$ cat src/rtl/sync_pulse_arbiter_pkg.sv
// Shared types and helpers for the slow-to-fast pulse synchronizer arbiter.
package sync_pulse_arbiter_pkg;

    // Transfer sequencing: grant, stretched pulse, optional ack wait, optional gap.
    typedef enum logic [1:0] {
        StIdle    = 2'd0,
        StHold    = 2'd1,
        StWaitAck = 2'd2,
        StGap     = 2'd3
    } arb_state_e;

    // Ceiling log2, never below 1 so vectors built from it stay legal.
    function automatic int unsigned clog2(input int unsigned value);
        int unsigned r;
        r = 0;
        while ((64'd1 << r) < 64'(value)) begin
            r++;
        end
        return (r == 0) ? 1 : r;
    endfunction

endpackage

$ cat src/rtl/sync_pulse_arbiter_rr_arbiter.sv
// Combinational round-robin picker: first set request after ptr, with wrap.
module rr_arbiter
    import sync_pulse_arbiter_pkg::*;
#(
    parameter int unsigned N = 4,
    localparam int unsigned IdW = clog2(N)
) (
    input  logic [N-1:0]   req_i,
    input  logic [IdW-1:0] ptr_i,
    output logic [N-1:0]   gnt_o,
    output logic [IdW-1:0] idx_o
);

    logic found;

    // Scan ptr+1 .. ptr+N modulo N; the last-granted index has lowest priority.
    always_comb begin
        gnt_o = '0;
        idx_o = '0;
        found = 1'b0;
        for (int unsigned k = 1; k <= N; k++) begin
            int unsigned j;
            j = (32'(ptr_i) + k) % N;
            if (!found && req_i[j]) begin
                found    = 1'b1;
                gnt_o[j] = 1'b1;
                idx_o    = IdW'(j);
            end
        end
    end

endmodule

$ cat src/rtl/sync_pulse_arbiter.sv
// Shares one slow-to-fast pulse synchronizer among N_REQ slow-domain requesters.
module sync_pulse_arbiter
    import sync_pulse_arbiter_pkg::*;
#(
    parameter int unsigned N_REQ    = 4,
    parameter int unsigned HOLD_CYC = 2,
    parameter int unsigned GAP_CYC  = 1,
    parameter bit          ACK_EN   = 1'b1,
    parameter int unsigned TO_CYC   = 15,
    localparam int unsigned ID_W    = clog2(N_REQ)
) (
    input  logic             clk_slow,
    input  logic             rst_n,
    input  logic [N_REQ-1:0] req_in,
    input  logic             sync_ack,
    output logic             sync_pulse,
    output logic [ID_W-1:0]  sync_id,
    output logic [N_REQ-1:0] grant,
    output logic             busy,
    output logic [N_REQ-1:0] pending,
    output logic [N_REQ-1:0] coalesce,
    output logic             done_vld,
    output logic [ID_W-1:0]  done_id,
    output logic             done_err
);

    localparam int unsigned CntMax0 = (HOLD_CYC > TO_CYC) ? HOLD_CYC : TO_CYC;
    localparam int unsigned CntMax  = (CntMax0 > GAP_CYC) ? CntMax0 : GAP_CYC;
    localparam int unsigned CntW    = clog2(CntMax + 1);
    localparam logic [CntW-1:0] HoldLoad = CntW'(HOLD_CYC - 1);
    localparam logic [CntW-1:0] ToLoad   = CntW'(TO_CYC - 1);
    localparam logic [CntW-1:0] GapLoad  = (GAP_CYC > 0) ? CntW'(GAP_CYC - 1) : '0;

    arb_state_e       state_q, state_d;
    logic [CntW-1:0]  cnt_q, cnt_d;
    logic [ID_W-1:0]  ptr_q, ptr_d;
    logic [ID_W-1:0]  owner_q, owner_d;
    logic [N_REQ-1:0] pending_q, pending_d;
    logic [N_REQ-1:0] coalesce_q, coalesce_d;
    logic             pulse_q, pulse_d;
    logic [ID_W-1:0]  sync_id_q, sync_id_d;
    logic [N_REQ-1:0] grant_q, grant_d;
    logic             done_vld_q, done_vld_d;
    logic [ID_W-1:0]  done_id_q, done_id_d;
    logic             done_err_q, done_err_d;

    logic [N_REQ-1:0] arb_gnt;
    logic [ID_W-1:0]  arb_idx;
    logic [N_REQ-1:0] clr;
    logic             fin;
    logic             fin_err;

    rr_arbiter #(
        .N (N_REQ)
    ) u_rr (
        .req_i (pending_q),
        .ptr_i (ptr_q),
        .gnt_o (arb_gnt),
        .idx_o (arb_idx)
    );

    // Next-state: FSM, shared down-counter, pending/coalesce, registered outputs.
    always_comb begin
        state_d    = state_q;
        cnt_d      = cnt_q;
        ptr_d      = ptr_q;
        owner_d    = owner_q;
        grant_d    = grant_q;
        pulse_d    = 1'b0;
        sync_id_d  = '0;
        done_vld_d = 1'b0;
        done_id_d  = '0;
        done_err_d = 1'b0;
        clr        = '0;
        fin        = 1'b0;
        fin_err    = 1'b0;

        unique case (state_q)
            StIdle: begin
                grant_d = '0;
                if (|pending_q) begin
                    state_d   = StHold;
                    cnt_d     = HoldLoad;
                    clr       = arb_gnt;
                    ptr_d     = arb_idx;
                    owner_d   = arb_idx;
                    grant_d   = arb_gnt;
                    pulse_d   = 1'b1;
                    sync_id_d = arb_idx;
                end
            end
            StHold: begin
                if (cnt_q == '0) begin
                    if (ACK_EN) begin
                        state_d = StWaitAck;
                        cnt_d   = ToLoad;
                    end else begin
                        fin = 1'b1;
                    end
                end else begin
                    cnt_d     = cnt_q - 1'b1;
                    pulse_d   = 1'b1;
                    sync_id_d = owner_q;
                end
            end
            StWaitAck: begin
                // An ack on the expiry cycle still counts as success.
                if (sync_ack) begin
                    fin = 1'b1;
                end else if (cnt_q == '0) begin
                    fin     = 1'b1;
                    fin_err = 1'b1;
                end else begin
                    cnt_d = cnt_q - 1'b1;
                end
            end
            StGap: begin
                if (cnt_q == '0) begin
                    state_d = StIdle;
                end else begin
                    cnt_d = cnt_q - 1'b1;
                end
            end
            default: state_d = StIdle;
        endcase

        if (fin) begin
            done_vld_d = 1'b1;
            done_id_d  = owner_q;
            done_err_d = fin_err;
            grant_d    = '0;
            if (GAP_CYC > 0) begin
                state_d = StGap;
                cnt_d   = GapLoad;
            end else begin
                state_d = StIdle;
            end
        end

        // A request arriving on its own grant edge survives the clear.
        pending_d  = (pending_q & ~clr) | req_in;
        coalesce_d = req_in & pending_q & ~clr;
    end

    // State register with synchronous active-low reset; reset aborts without done_vld.
    always_ff @(posedge clk_slow) begin
        if (!rst_n) begin
            state_q    <= StIdle;
            cnt_q      <= '0;
            ptr_q      <= ID_W'(N_REQ - 1);
            owner_q    <= '0;
            pending_q  <= '0;
            coalesce_q <= '0;
            pulse_q    <= 1'b0;
            sync_id_q  <= '0;
            grant_q    <= '0;
            done_vld_q <= 1'b0;
            done_id_q  <= '0;
            done_err_q <= 1'b0;
        end else begin
            state_q    <= state_d;
            cnt_q      <= cnt_d;
            ptr_q      <= ptr_d;
            owner_q    <= owner_d;
            pending_q  <= pending_d;
            coalesce_q <= coalesce_d;
            pulse_q    <= pulse_d;
            sync_id_q  <= sync_id_d;
            grant_q    <= grant_d;
            done_vld_q <= done_vld_d;
            done_id_q  <= done_id_d;
            done_err_q <= done_err_d;
        end
    end

    assign sync_pulse = pulse_q;
    assign sync_id    = sync_id_q;
    assign grant      = grant_q;
    assign busy       = (state_q != StIdle);
    assign pending    = pending_q;
    assign coalesce   = coalesce_q;
    assign done_vld   = done_vld_q;
    assign done_id    = done_id_q;
    assign done_err   = done_err_q;

endmodule

$ cat config.mk
export PLATFORM = ihp-sg13g2
export DESIGN_NAME = sync_pulse_arbiter
export DESIGN_NICKNAME = d
export VERILOG_FILES = /design/src/rtl/sync_pulse_arbiter_pkg.sv /design/src/rtl/sync_pulse_arbiter_rr_arbiter.sv /design/src/rtl/sync_pulse_arbiter.sv
export SDC_FILE = /design/constraint.sdc
export NUM_CORES = 1
export LEC_CHECK = 0
export BUFFER_PORTS_ARGS = -buffer_cell sg13g2_buf_2
export CELL_PAD_IN_SITES_DETAIL_PLACEMENT = 1
export CELL_PAD_IN_SITES_GLOBAL_PLACEMENT = 2
export CORE_MARGIN = 20
export CORE_UTILIZATION = 30
export CTS_BUF_LIST = sg13g2_buf_4
export DETAILED_ROUTE_END_ITERATION = 8
export PLACE_DENSITY_LB_ADDON = 0.05
export SYNTH_ARGS = -nofsm -noshare
export SYNTH_HDL_FRONTEND = slang
export SYNTH_SLANG_ARGS = --single-unit
$ cat constraint.sdc
create_clock -name clk_slow -period 2.59 [get_ports clk_slow]
set_input_delay 0.3885 -clock clk_slow [delete_from_list [all_inputs] [get_ports clk_slow]]
set_output_delay 0.3885 -clock clk_slow [all_outputs]
set_load 0.1 [all_outputs]
* Yosys cells after proc, flatten, opt, wreduce, memory -nomap -nowiden
Cells that the tools add are included. Widths: inputs -> output; s select.
Word-level totals: bits of input ports 7, register bits 29, output and inout port bits 20
Operators by class: reductions and logical operators 21, order comparisons 8, bitwise operators 11, equality and inequality tests 8, add/sub/neg operators 5, mux-type cells 49
Operators by type and width (number):
- $mux 4 | 10
- $mux 2 | 10
- $mux 1 | 17
- $or 4x4->4 | 4
- $pmux 4 s4 | 1
- $and 4x4->4 | 3
- $lt 2x3->1 const B | 4
- $ne 3x3->1 const B | 3
- $bmux 1 s2 | 4
- $demux 1 s2 | 4
- $ge 2x1->1 const B | 4
- $reduce_or 4->1 | 2
- $logic_and 1x1->1 | 7
- $pmux 2 s3 | 1
- $reduce_and 2->1 | 3
- $add 2x1->2 const B | 2
- $add 2x2->2 const B | 2
- $eq 2x2->1 const B | 2
- $logic_not 4->1 | 1
- $ne 2x2->1 const B | 2
- $not 4->4 | 1
- $pmux 2 s2 | 1
- $reduce_and 4->1 | 1
- $reduce_bool 4->1 | 1
- 8 further kinds | 12

* Longest topological paths before layout
Gate-level depths: netlist (run 1).
word-level depth 18, mapped depth 7

* Cells and area by module
A second synthesis (run 1) with hierarchy kept.
Second synthesis, totals: cell total of the unflattened synthesis 166, area total of the unflattened synthesis 2659.8 um^2
Modules (own cells, without submodules):
- sync_pulse_arbiter | sequential area each 1420.7 um^2, times used 1, cells each 129, area each 2329.6 um^2
- rr_arbiter | sequential area each 0.0 um^2, times used 1, cells each 37, area each 330.2 um^2

* Least setup slack after synthesis (run 1)
No wires, ideal clock.
path kind register to register, from reg pending_q[1] (netlist: pending[1]), to reg cnt_q[1], setup slack 1.226 ns, cell stages (with the launch flop) 7, required time 2.468 ns, library setup time 0.122 ns, arrival time 1.242 ns, period minus slack after synthesis 1.364 ns, path through dfrbpq_1 -> buf_4 -> nor4_2 -> a22oi_1 -> nor2b_1 -> mux2_1 -> nor2b_1
On the way: cells in the longest elaborated chain, start to end 3
Ends and longest elaborated chain:
- start: declaration | line sync_pulse_arbiter.sv:38 | logic [N_REQ-1:0] pending_q, pending_d;
- start signal: assignment | line sync_pulse_arbiter.sv:165 | pending_q <= pending_d;
- $reduce_or 4->1 | line sync_pulse_arbiter.sv:81 | if (|pending_q) begin
- $ne 2x2->1 (no source line)
- $reduce_and 2->1 (no source line)
- end signal: assignment | line sync_pulse_arbiter.sv:162 | cnt_q <= cnt_d;
- end: declaration | line sync_pulse_arbiter.sv:35 | logic [CntW-1:0] cnt_q, cnt_d;
No other way between the ends. A chain may end at the register's enable or synchronous reset.

* Final worst setup path (run 1)
from reg state_q[0], to out busy
On the way: cells in the longest elaborated chain, start to end 1
Ends and longest elaborated chain:
- start: declaration | line sync_pulse_arbiter.sv:34 | arb_state_e state_q, state_d;
- start signal: assignment | line sync_pulse_arbiter.sv:148 | state_q <= StIdle;
- start signal: assignment | line sync_pulse_arbiter.sv:161 | state_q <= state_d;
- $reduce_bool 2->1 | line sync_pulse_arbiter.sv:179 | assign busy = (state_q != StIdle);
- end: declaration | line sync_pulse_arbiter.sv:19 | output logic busy,
No other way between the ends.

==> metrics.txt, run 1 <==
Critical Path Max Stage Delay=0.20 ns; worst path buffer plus inverter count=2; tap cells=0; crit-path cells=nor2_2 > inv_2 > buf_2; mapped cell area=around 0.0027 mm²; antenna-violating nets left=0; first-pass GRT wire length=approximately 9100 µm; Layout Skew=0.00616 ns; Req. time, crit path=~2.2 ns; WP data arrival=0.90 ns; Pins Over Slew Limit=0; clock-pin slew on the worst setup and hold paths=0.04 ns; Metal3 WL=2550 µm; clk root buf=buf_4; Final period util=49.9%; IO Port Bufs=26; Worst setup SP type=register; Hold WS=0.298 ns; Leak=324 nW; Netlist cell types=30; initial antenna violation count=0; DRC Markers=0; TritonCTS clock tree=done; final setup fails=0; Placer Congestion=about 0.50; Final Hold Viols=0; minimum clock period=1.29 ns; dpl hpwl=4340 µm; # IOs=27; largest net degree at the start of global routing=9; crit-path max FO=8; Die Height=134 µm; worst ir drop on vdd=2.28 mV; most instantiated cells after synthesis=dfrbpq_1, a21oi_1, nor2_1; top sig layer=Metal5; Crit Reg-Reg Startpoint=pending[3]$_SDFF_PN0_; Congestion Overflow GR=0; share of cells above drive strength 1=17.3%; Setup Fix Bufs, Post-CTS=0; pins over their fanout limit=0; router iterations before antenna repair=4; DIE AREA=0.0181 mm²; Antenna diodes=0; fin nets=232; Total Wirelength=5590 µm; Die W=134 µm; Primary FF master, synth=dfrbpq_1; Power Density=551 mW/mm²; crit path from=state_q[0]$_SDFFE_PN0P_; worst rel slew slack=89.1%; hold_buf cts=0; CP delay by family, top=buffers and inverters; synth top area cells=dfrbpq_1, a21oi_1, o21ai_1; wl on Metal2=a little under 3000 µm; HP Start=owner_q[1]$_SDFFE_PN0P_; critical path's slowest cell=dfrbpq_1; Mean Syn Cell Area=17.0 µm²; Post-Syn Instances=157; worst-margin pin slew=0.273 ns; WS Path Type=reg -> out; Initial Utilization=a little under a third; clk buf depth=2; synth-to-layout area growth=19.3%; via count=1,251; number of global-route vias before repair=1,425; #FFs+latches synth=29; H-tree Lvls=3; sequential element share of the synthesized area=53.1%; Sink Count=29; Skew-Pair Late Insertion Delay=between 0.2 and 0.25 ns; Metal4 WL=110 µm; Resize count post-CTS=0; Min-Delay Path Class=reg -> reg; cell with the most instances after synthesis=dfrbpq_1; via/cell ratio=5.54; WL per Instance=24.7 µm; Ys Warns=1; Final Total Pwr=approximately 1.8 mW; CP Capture Type=output pin; Placeable Area=0.00853 mm²; top cell type's share of synthesized area=53.1%; Final TNS setup=0 ns; row cnt=24; CTS buffer count=9; MaxCap Viol Count=0; Total GRT Usage=4.79%; initial drt markers=42; unrepaired setup endpoints after global routing=false; outcome=completed; Fmax achieved=about 0.77 GHz; leading area contributor after synthesis=dfrbpq_1
-- area by class of cell --
class | instances | area, µm²
fill | 632 | 5340
sequential | 29 | 1420
multi-input combinational | 112 | 1060
timing repair buffer | 35 | 301
tie | 29 | 210
clock buffer | 9 | 131
inverter | 9 | 50.8
clock inverter | 3 | 16.3
-- final timing paths --
kind | to | slack, ns | cells after the start
max | busy | 1.30 | 3
min | done_id[1]$_SDFF_PN0_ | 0.30 | 1
max reg2reg | cnt_q[1]$_SDFFE_PP0P_ | 1.36 | 6
min reg2reg | done_id[1]$_SDFF_PN0_ | 0.30 | 1
-- registers in the layout (all words and copies together) (netlist names) --
name and count:
sync_id 2, grant 4, done_err 1, ptr_q 2, done_vld 1, coalesce 4
done_id 2, owner_q 2, state_q 2, cnt_q 4, pending 4, sync_pulse 1
-- where the power goes --
group / total [mW] / switching (mW) / internal, mW
logic: 0.688 / 0.483 / 0.204
registers: 0.824 / 0.0620 / 0.762
clock network: 0.245 / 0.115 / 0.130
total: 1.76 / 0.660 / 1.10
-- cell usage in the layout (no fill, tap or decap), types with 7 or more instances in the layout --
cell / instances
nor2b_1: 10
buf_1: 9
inv_1: 11
nand3_1: 7
dfrbpq_1: 29
nor2_1: 13
buf_4: 9
nand2_1: 12
a21oi_1: 22
o21ai_1: 12
buf_2: 26
tiehi: 29
-- metal layers --
| metal | vias to the layer above | track usage (%) |
|---|---|---|
| Metal1 | 672 | - |
| Metal2 | 556 | 11.6 |
| Metal3 | 21 | 8.04 |
| Metal4 | 2 | 0 |
| Metal5 | - | 0 |
-- per-stage QoR --
step | util [%] | cell area, µm² | setup slack [ns] | std cells
finish | 37.4 | 3190 | 1.30 | 226
CTS | 37.4 | 3190 | 1.25 | 226
global placement | 35.7 | 3040 | 1.40 | 214
floorplan | - | 2880 | 1.23 | 185
detailed placement | 35.7 | 3040 | 1.37 | 214
global route | 37.4 | 3190 | 1.19 | 226
-- cells by family (layout without fill, tap and decap cells) --
| kind of cell | Yosys count | in the layout | synth area share (%) |
|---|---|---|---|
| simple gates | 66 | 66 | 22.0 |
| mux | 2 | 2 | 1.36 |
| flops | 29 | 29 | 53.1 |
| buf+inv | 15 | 56 | 6.98 |
| other cells | 1 | 29 | 0.271 |
| xor+xnor | 1 | 1 | 0.542 |
| compound gates | 43 | 43 | 15.7 |
Note: power is estimated with default switching activity, not from simulation.
==> run 2, diff against run 1 <==
clock period = 1.3 ns   (was 2.59 ns; I/O delays follow)
==> run 2 against run 1 <==
Against the previous run: clock power increased by 93%; cell count increased by 0.44%; utilization increased by 0.13 points; clock-buffer cell count unchanged; critical endpoint is now pending[3]; wire length increased by 0.23%; register-to-register slack got worse by 1.2 ns; global-route usage decreased by 0.14 points; non-clock buffer count increased by 1; flip-flop and latch count unchanged; sequential power increased by 100%; largest power group unchanged; die area unchanged.
==> metrics.txt, run 2 (synthesis gave the netlist of run 1 again) <==
Critical Path Max Stage Delay=0.26 ns (+0.06 ns); Placer Congestion=0.492 (-1.3%); worst rel slew slack=91.1% (+2.0 points); row cnt=24 (unchanged); Congestion Overflow GR=0 (unchanged); logic gate share of total power=39.3% (+0.2 points); Metal4 WL=45 µm (-59%); Final Total Pwr=3.52 mW (+100%); Pins Over Slew Limit=0 (unchanged); worst ir drop on vdd=5.85 mV (+160%); TritonCTS clock tree=done; WS Path Type=reg -> out; Metal3 WL=2330 µm (-8.5%); most frequent cells in the layout=tiehi, dfrbpq_1, buf_2; Sw Ratio=37.4% (-0.17 points); switching power=1.32 mW (+100%); Resize count post-CTS=0 (unchanged); Die Height=134 µm (unchanged); Initial Utilization=31.4% (unchanged); via count=1,233 (-1.4%); largest net degree at the start of global routing=9 (unchanged); setup slack, reg-to-reg=0.19 ns (-1.17 ns); number of global-route vias before repair=1,355 (-4.9%); DIE AREA=0.0181 mm² (unchanged); Final TNS setup=0 ns (unchanged); Sink Count=29 (unchanged); Placeable Area=0.00853 mm² (unchanged); clock power share=13.5% (-0.5 points); synth-to-layout area growth=19.7%; RR Endpoint=grant[1]$_SDFFE_PP0P_; worst-margin pin slew=0.222 ns (-0.0502 ns); clk buf depth=2 (unchanged); hold_buf cts=0 (unchanged); H-tree Lvls=3 (unchanged); Fmax achieved=0.879 GHz; WP data arrival=0.94 ns (+0.04 ns); Hold WS=0.133 ns (-0.165 ns); Antenna diodes=0 (unchanged); critical path's slowest cell=dfrbpq_1; dpl hpwl=4470 µm (+2.9%); antenna-violating nets left=0 (unchanged); Final period util=87.5%; Min-Delay Path Class=in -> reg; number of fill cells=640 (+1.3%); worst path buffer plus inverter count=2 (unchanged); CP Capture Type=output pin; Total Wirelength=5610 µm (+0.23%); CTS buffer count=9 (unchanged); initial drt markers=67 (+60%); initial antenna violation count=0 (unchanged); hold path cells=2 (+1); Worst setup SP type=register; clk root buf=buf_4; Die W=134 µm (unchanged); Stages on worst setup path=2 (-1); Flop pwr share=47.3% (+0.4 points); crit-path max FO=8 (unchanged); Layout Skew=0.00445 ns (-0.00171 ns); MaxCap Viol Count=0 (unchanged); # IOs=27 (unchanged); Multi-input gate area=0.00106 mm² (unchanged); unrepaired setup endpoints after global routing=false; outcome=completed; fin nets=233 (+0.43%); clock-pin slew on the worst setup and hold paths=0.04 ns (about the same); Req. time, crit path=1.11 ns (-1.09 ns); Worst Hold End=coalesce[2]$_SDFF_PN0_; Final Hold Viols=0 (unchanged); CP delay by family, top=buffers and inverters; first-pass GRT wire length=8720 µm (-4.6%); IO Port Bufs=26 (unchanged); DRC Markers=0 (unchanged); Skew-Pair Late Insertion Delay=0.22 ns (about the same); Power Density=1100 mW/mm² (+100%); wl on Metal2=3190 µm (+9.2%); final setup fails=0 (unchanged); router iterations before antenna repair=4 (unchanged); internal power=2.20 mW (+100%); crit-path cells=buf_1 > buf_2; WL per Instance=24.7 µm (-0.21%); Register Area=0.00142 mm² (+0.13%); share of cells above drive strength 1=18.1% (+0.81 points); commonest non-fill, non-tap cell in the layout=tiehi; Leak=320 nW (-1.0%); HP Start=req_in[2]; via/cell ratio=5.43 (-1.9%); Total GRT Usage=4.66% (-0.14 points); Reg2Reg Depth=6 (unchanged); Crit Reg-Reg Startpoint=pending[3]$_SDFF_PN0_; Setup Fix Bufs, Post-CTS=0 (unchanged); tap cells=0 (unchanged); minimum clock period=1.14 ns; pins over their fanout limit=0 (unchanged)
run 2: cell count changes in the layout (fill, tap and decap cells not counted), sizes merged:
cell	previous run	this run
buf	44	45
run 2: power groups by stage:
stage | Combinational, mW | Clock (mW) | Sequential [mW]
global route | 1.52 | 0.533 | 1.69
global placement | 1.37 | 0 | 1.67
detailed placement | 1.40 | 0 | 1.68
CTS | 1.41 | 0.500 | 1.66
floorplan | 0.863 | 0 | 1.94
finish | 1.38 | 0.474 | 1.66
run 2: how the worst max path moves through the flow:
stage | startpoint | endpoint | slack, ns
2_1_floorplan | pending[2]$_SDFF_PN0_ | cnt_q[1]$_SDFFE_PP0P_ | 0.03
3_3_place_gp | pending[3]$_SDFF_PN0_ | grant[1]$_SDFFE_PP0P_ | 0.20
3_5_place_dp | pending[3]$_SDFF_PN0_ | grant[1]$_SDFFE_PP0P_ | 0.20
4_1_cts | pending[3]$_SDFF_PN0_ | pending[3] | 0.14
5_1_grt | pending[3]$_SDFF_PN0_ | pending[3] | 0.09
6_report | pending[3]$_SDFF_PN0_ | pending[3] | 0.16
run 2: routing by layer:
layer	track usage [%]	up-vias	part of all wire [%]
Metal1	-	677	-
Metal2	12.5	542	57
Metal5	0	-	0.68
Metal4	0	3	0.80
Metal3	6.87	11	42
run 2: area by class of cell:
cell class | count | share of cell area [%]
flip-flops and latches | 29 | 44.4
multi-input cells | 112 | 33.1
repair buffers | 36 | 9.69
tie cells | 29 | 6.57
clock buffers | 9 | 4.08
inverters | 9 | 1.59
clock inverters | 3 | 0.510
run 2: worst register-to-register path: cells and delay by family, from the launching register on:
| kind | cells | stage delay [ns] |
|---|---|---|
| AO/OA/AOI/OAI | 3 | 0.30 |
| AND/OR/NAND/NOR | 2 | 0.25 |
| buffers and inverters | 1 | 0.17 |
| flip-flops | 1 | 0.24 |
run 2: metrics by stage:
stage	std cells	setup slack, ns	util, %	area, µm²
after global routing	227	0.0881	37.5	3200
after detailed placement	215	0.200	35.8	3060
after CTS	227	0.143	37.5	3200
final	227	0.162	37.5	3200
after floorplan	185	0.0250	-	2880
after global placement	215	0.197	35.8	3060
==> run 3, diff against run 2 <==
CORE_UTILIZATION = 38   (was 30)
==> run 3 against run 2 <==
Against the previous run: final area increased by 0.85%; first-iteration DRC count increased by 12%; fmax decreased by 0.44%.
==> metrics.txt, run 3 (synthesis gave the netlist of run 1 again) <==
outcome=completed; worst path buffer plus inverter count=0 (-2); DRC Markers=0 (unchanged); CP Capture Type=register; unrepaired setup endpoints after global routing=false; dpl hpwl=4030 µm (-9.8%); initial antenna violation count=0 (unchanged); worst rel slew slack=89.2% (-1.9 points); Initial Utilization=40.4% (+9.0 points); critical path's slowest cell=nor4_1; row cnt=21 (-13%); CTS buffer count=9 (unchanged); TritonCTS clock tree=done; crit-path max FO=7 (-1); H-tree Lvls=3 (unchanged); largest net degree at the start of global routing=9 (unchanged); Pins Over Slew Limit=0 (unchanged); IO Port Bufs=26 (unchanged); Final TNS setup=0 ns (unchanged); DIE AREA=0.0154 mm² (-15%); Worst setup SP type=register; crit-path cells=nor4_1 > nor2_1 > mux2_1 > o21ai_1 > a221oi_1; Antenna diodes=0 (unchanged); wl on Metal2=2620 µm (-18%); Power Density=1100 mW/mm² (-0.38%); Skew-Pair Late Insertion Delay=0.22 ns (about the same); Metal3 WL=2400 µm (+3.0%); commonest non-fill, non-tap cell in the layout=tiehi; Leak=202 nW (-37%); worst-margin pin slew=0.270 ns (+0.0482 ns); Die Height=124 µm (-7.8%); Sink Count=29 (unchanged); WP data arrival=1.23 ns (+0.29 ns); clock-pin slew on the worst setup and hold paths=0.04 ns (about the same); most frequent cells in the layout=tiehi, dfrbpq_1, buf_2; Non-Filler Instances=231 (+1.8%); clk root buf=buf_4; fin nets=233 (unchanged); via/cell ratio=5.53 (+1.8%); first-pass GRT wire length=8540 µm (-2.1%); # IOs=27 (unchanged); via count=1,277 (+3.6%); Placeable Area=0.00663 mm² (-22%); internal power=2.22 mW (+0.78%); worst ir drop on vdd=7.14 mV (+22%); Place WS=0.177 ns (-0.0221 ns); antenna-violating nets left=0 (unchanged); Req. time, crit path=1.38 ns (+0.27 ns); logic gate share of total power=39.1% (-0.2 points); router iterations before antenna repair=4 (unchanged); Sw Ratio=37.2% (-0.19 points); share of cells above drive strength 1=17.7% (-0.31 points); WS Path Type=reg -> reg; Min-Delay Path Class=in -> reg; clk buf depth=2 (unchanged); top sig layer=Metal4; Total Wirelength=5140 µm (-8.3%); WL per Instance=22.3 µm (-9.9%); PnR worst setup slack=0.157 ns (-0.00501 ns); synth-to-layout area growth=20.7%; Fmax achieved=0.875 GHz (-0.44%); MaxCap Viol Count=0 (unchanged); CP delay by family, top=simple AND/OR/NAND/NOR gates; pins over their fanout limit=0 (unchanged); tap cells=0 (unchanged); Critical Path Max Stage Delay=0.29 ns (+0.03 ns); clock power share=14.1% (+0.6 points); Congestion Overflow GR=0 (unchanged); Layout Skew=0.00716 ns (+0.00270 ns); Placed Cells=215 (unchanged); Placer Congestion=0.498 (+1.2%); Metal4 WL=114 µm (+150%); Flop pwr share=46.8% (-0.5 points); final setup fails=0 (unchanged); switching power=1.32 mW (about the same); minimum clock period=1.14 ns (+0.00501 ns); Setup Fix Bufs, Post-CTS=0 (unchanged); Total GRT Usage=5.00% (+0.34 points); initial drt markers=75 (+12%); Die W=124 µm (-7.8%); number of global-route vias before repair=1,413 (+4.3%); Final Hold Viols=0 (unchanged); Final period util=87.9% (+0.39 points)
## run 3: stage by stage
step | power [mW] | util [%] | area, µm² | hold slack, ns
6_report | 3.54 | 48.7 | 3230 | 0.143
5_1_grt | 3.75 | 48.7 | 3230 | 0.124
4_1_cts | 3.57 | 48.6 | 3220 | 0.132
3_5_place_dp | 3.05 | 46.1 | 3060 | 0.287
3_3_place_gp | 3.01 | 46.1 | 3060 | 0.283
2_1_floorplan | 2.81 | - | 2880 | 0.265
## run 3: power by group through the flow
stage | clock (mW) | combinational, mW | sequential, mW
after floorplan | 0 | 0.863 | 1.94
after global placement | 0 | 1.35 | 1.66
after detailed placement | 0 | 1.38 | 1.67
after CTS | 0.520 | 1.39 | 1.66
after global routing | 0.556 | 1.52 | 1.68
final | 0.500 | 1.38 | 1.65
## run 3: worst register-to-register path, delay by kind of cell, from the launching register on
kind / cells / stage delay [ns]
AND/OR/NAND/NOR: 2 / 0.40
flip-flops: 1 / 0.23
multiplexers: 1 / 0.15
AO/OA/AOI/OAI: 2 / 0.23
## run 3: timing repair
action | CTS | global route
hold buffers | 0 | 0
setup endpoints to repair | 0 | 1
resized for setup | 0 | 1
## run 3: final timing paths
| kind | from | end | slack, ns | depth (start not counted) |
|---|---|---|---|---|
| worst max-delay path | cnt_q[0]$_SDFFE_PP0P_ | cnt_q[3]$_SDFFE_PP0P_ | 0.16 | 5 |
| worst min-delay path | req_in[3] | coalesce[3]$_SDFF_PN0_ | 0.14 | 3 |
| worst max register to register | cnt_q[0]$_SDFFE_PP0P_ | cnt_q[3]$_SDFFE_PP0P_ | 0.16 | 5 |
| worst min register to register | owner_q[0]$_SDFFE_PN0P_ | done_id[0]$_SDFF_PN0_ | 0.29 | 1 |
## run 3: routing by layer
metal	vias to the layer above	GRT usage, %
Metal5	-	0
Metal4	0	0.182
Metal3	19	8.25
Metal2	578	12.1
Metal1	680	-
## run 3: layout make-up
type,instances,area [µm²]
Fill cell,488,3400
Clock inverter,7,38.1
Tie cell,29,210
Timing Repair Buffer,36,316
Clock buffer,9,131
Sequential cell,29,1420
Multi-Input combinational cell,112,1060
Inverter,9,50.8
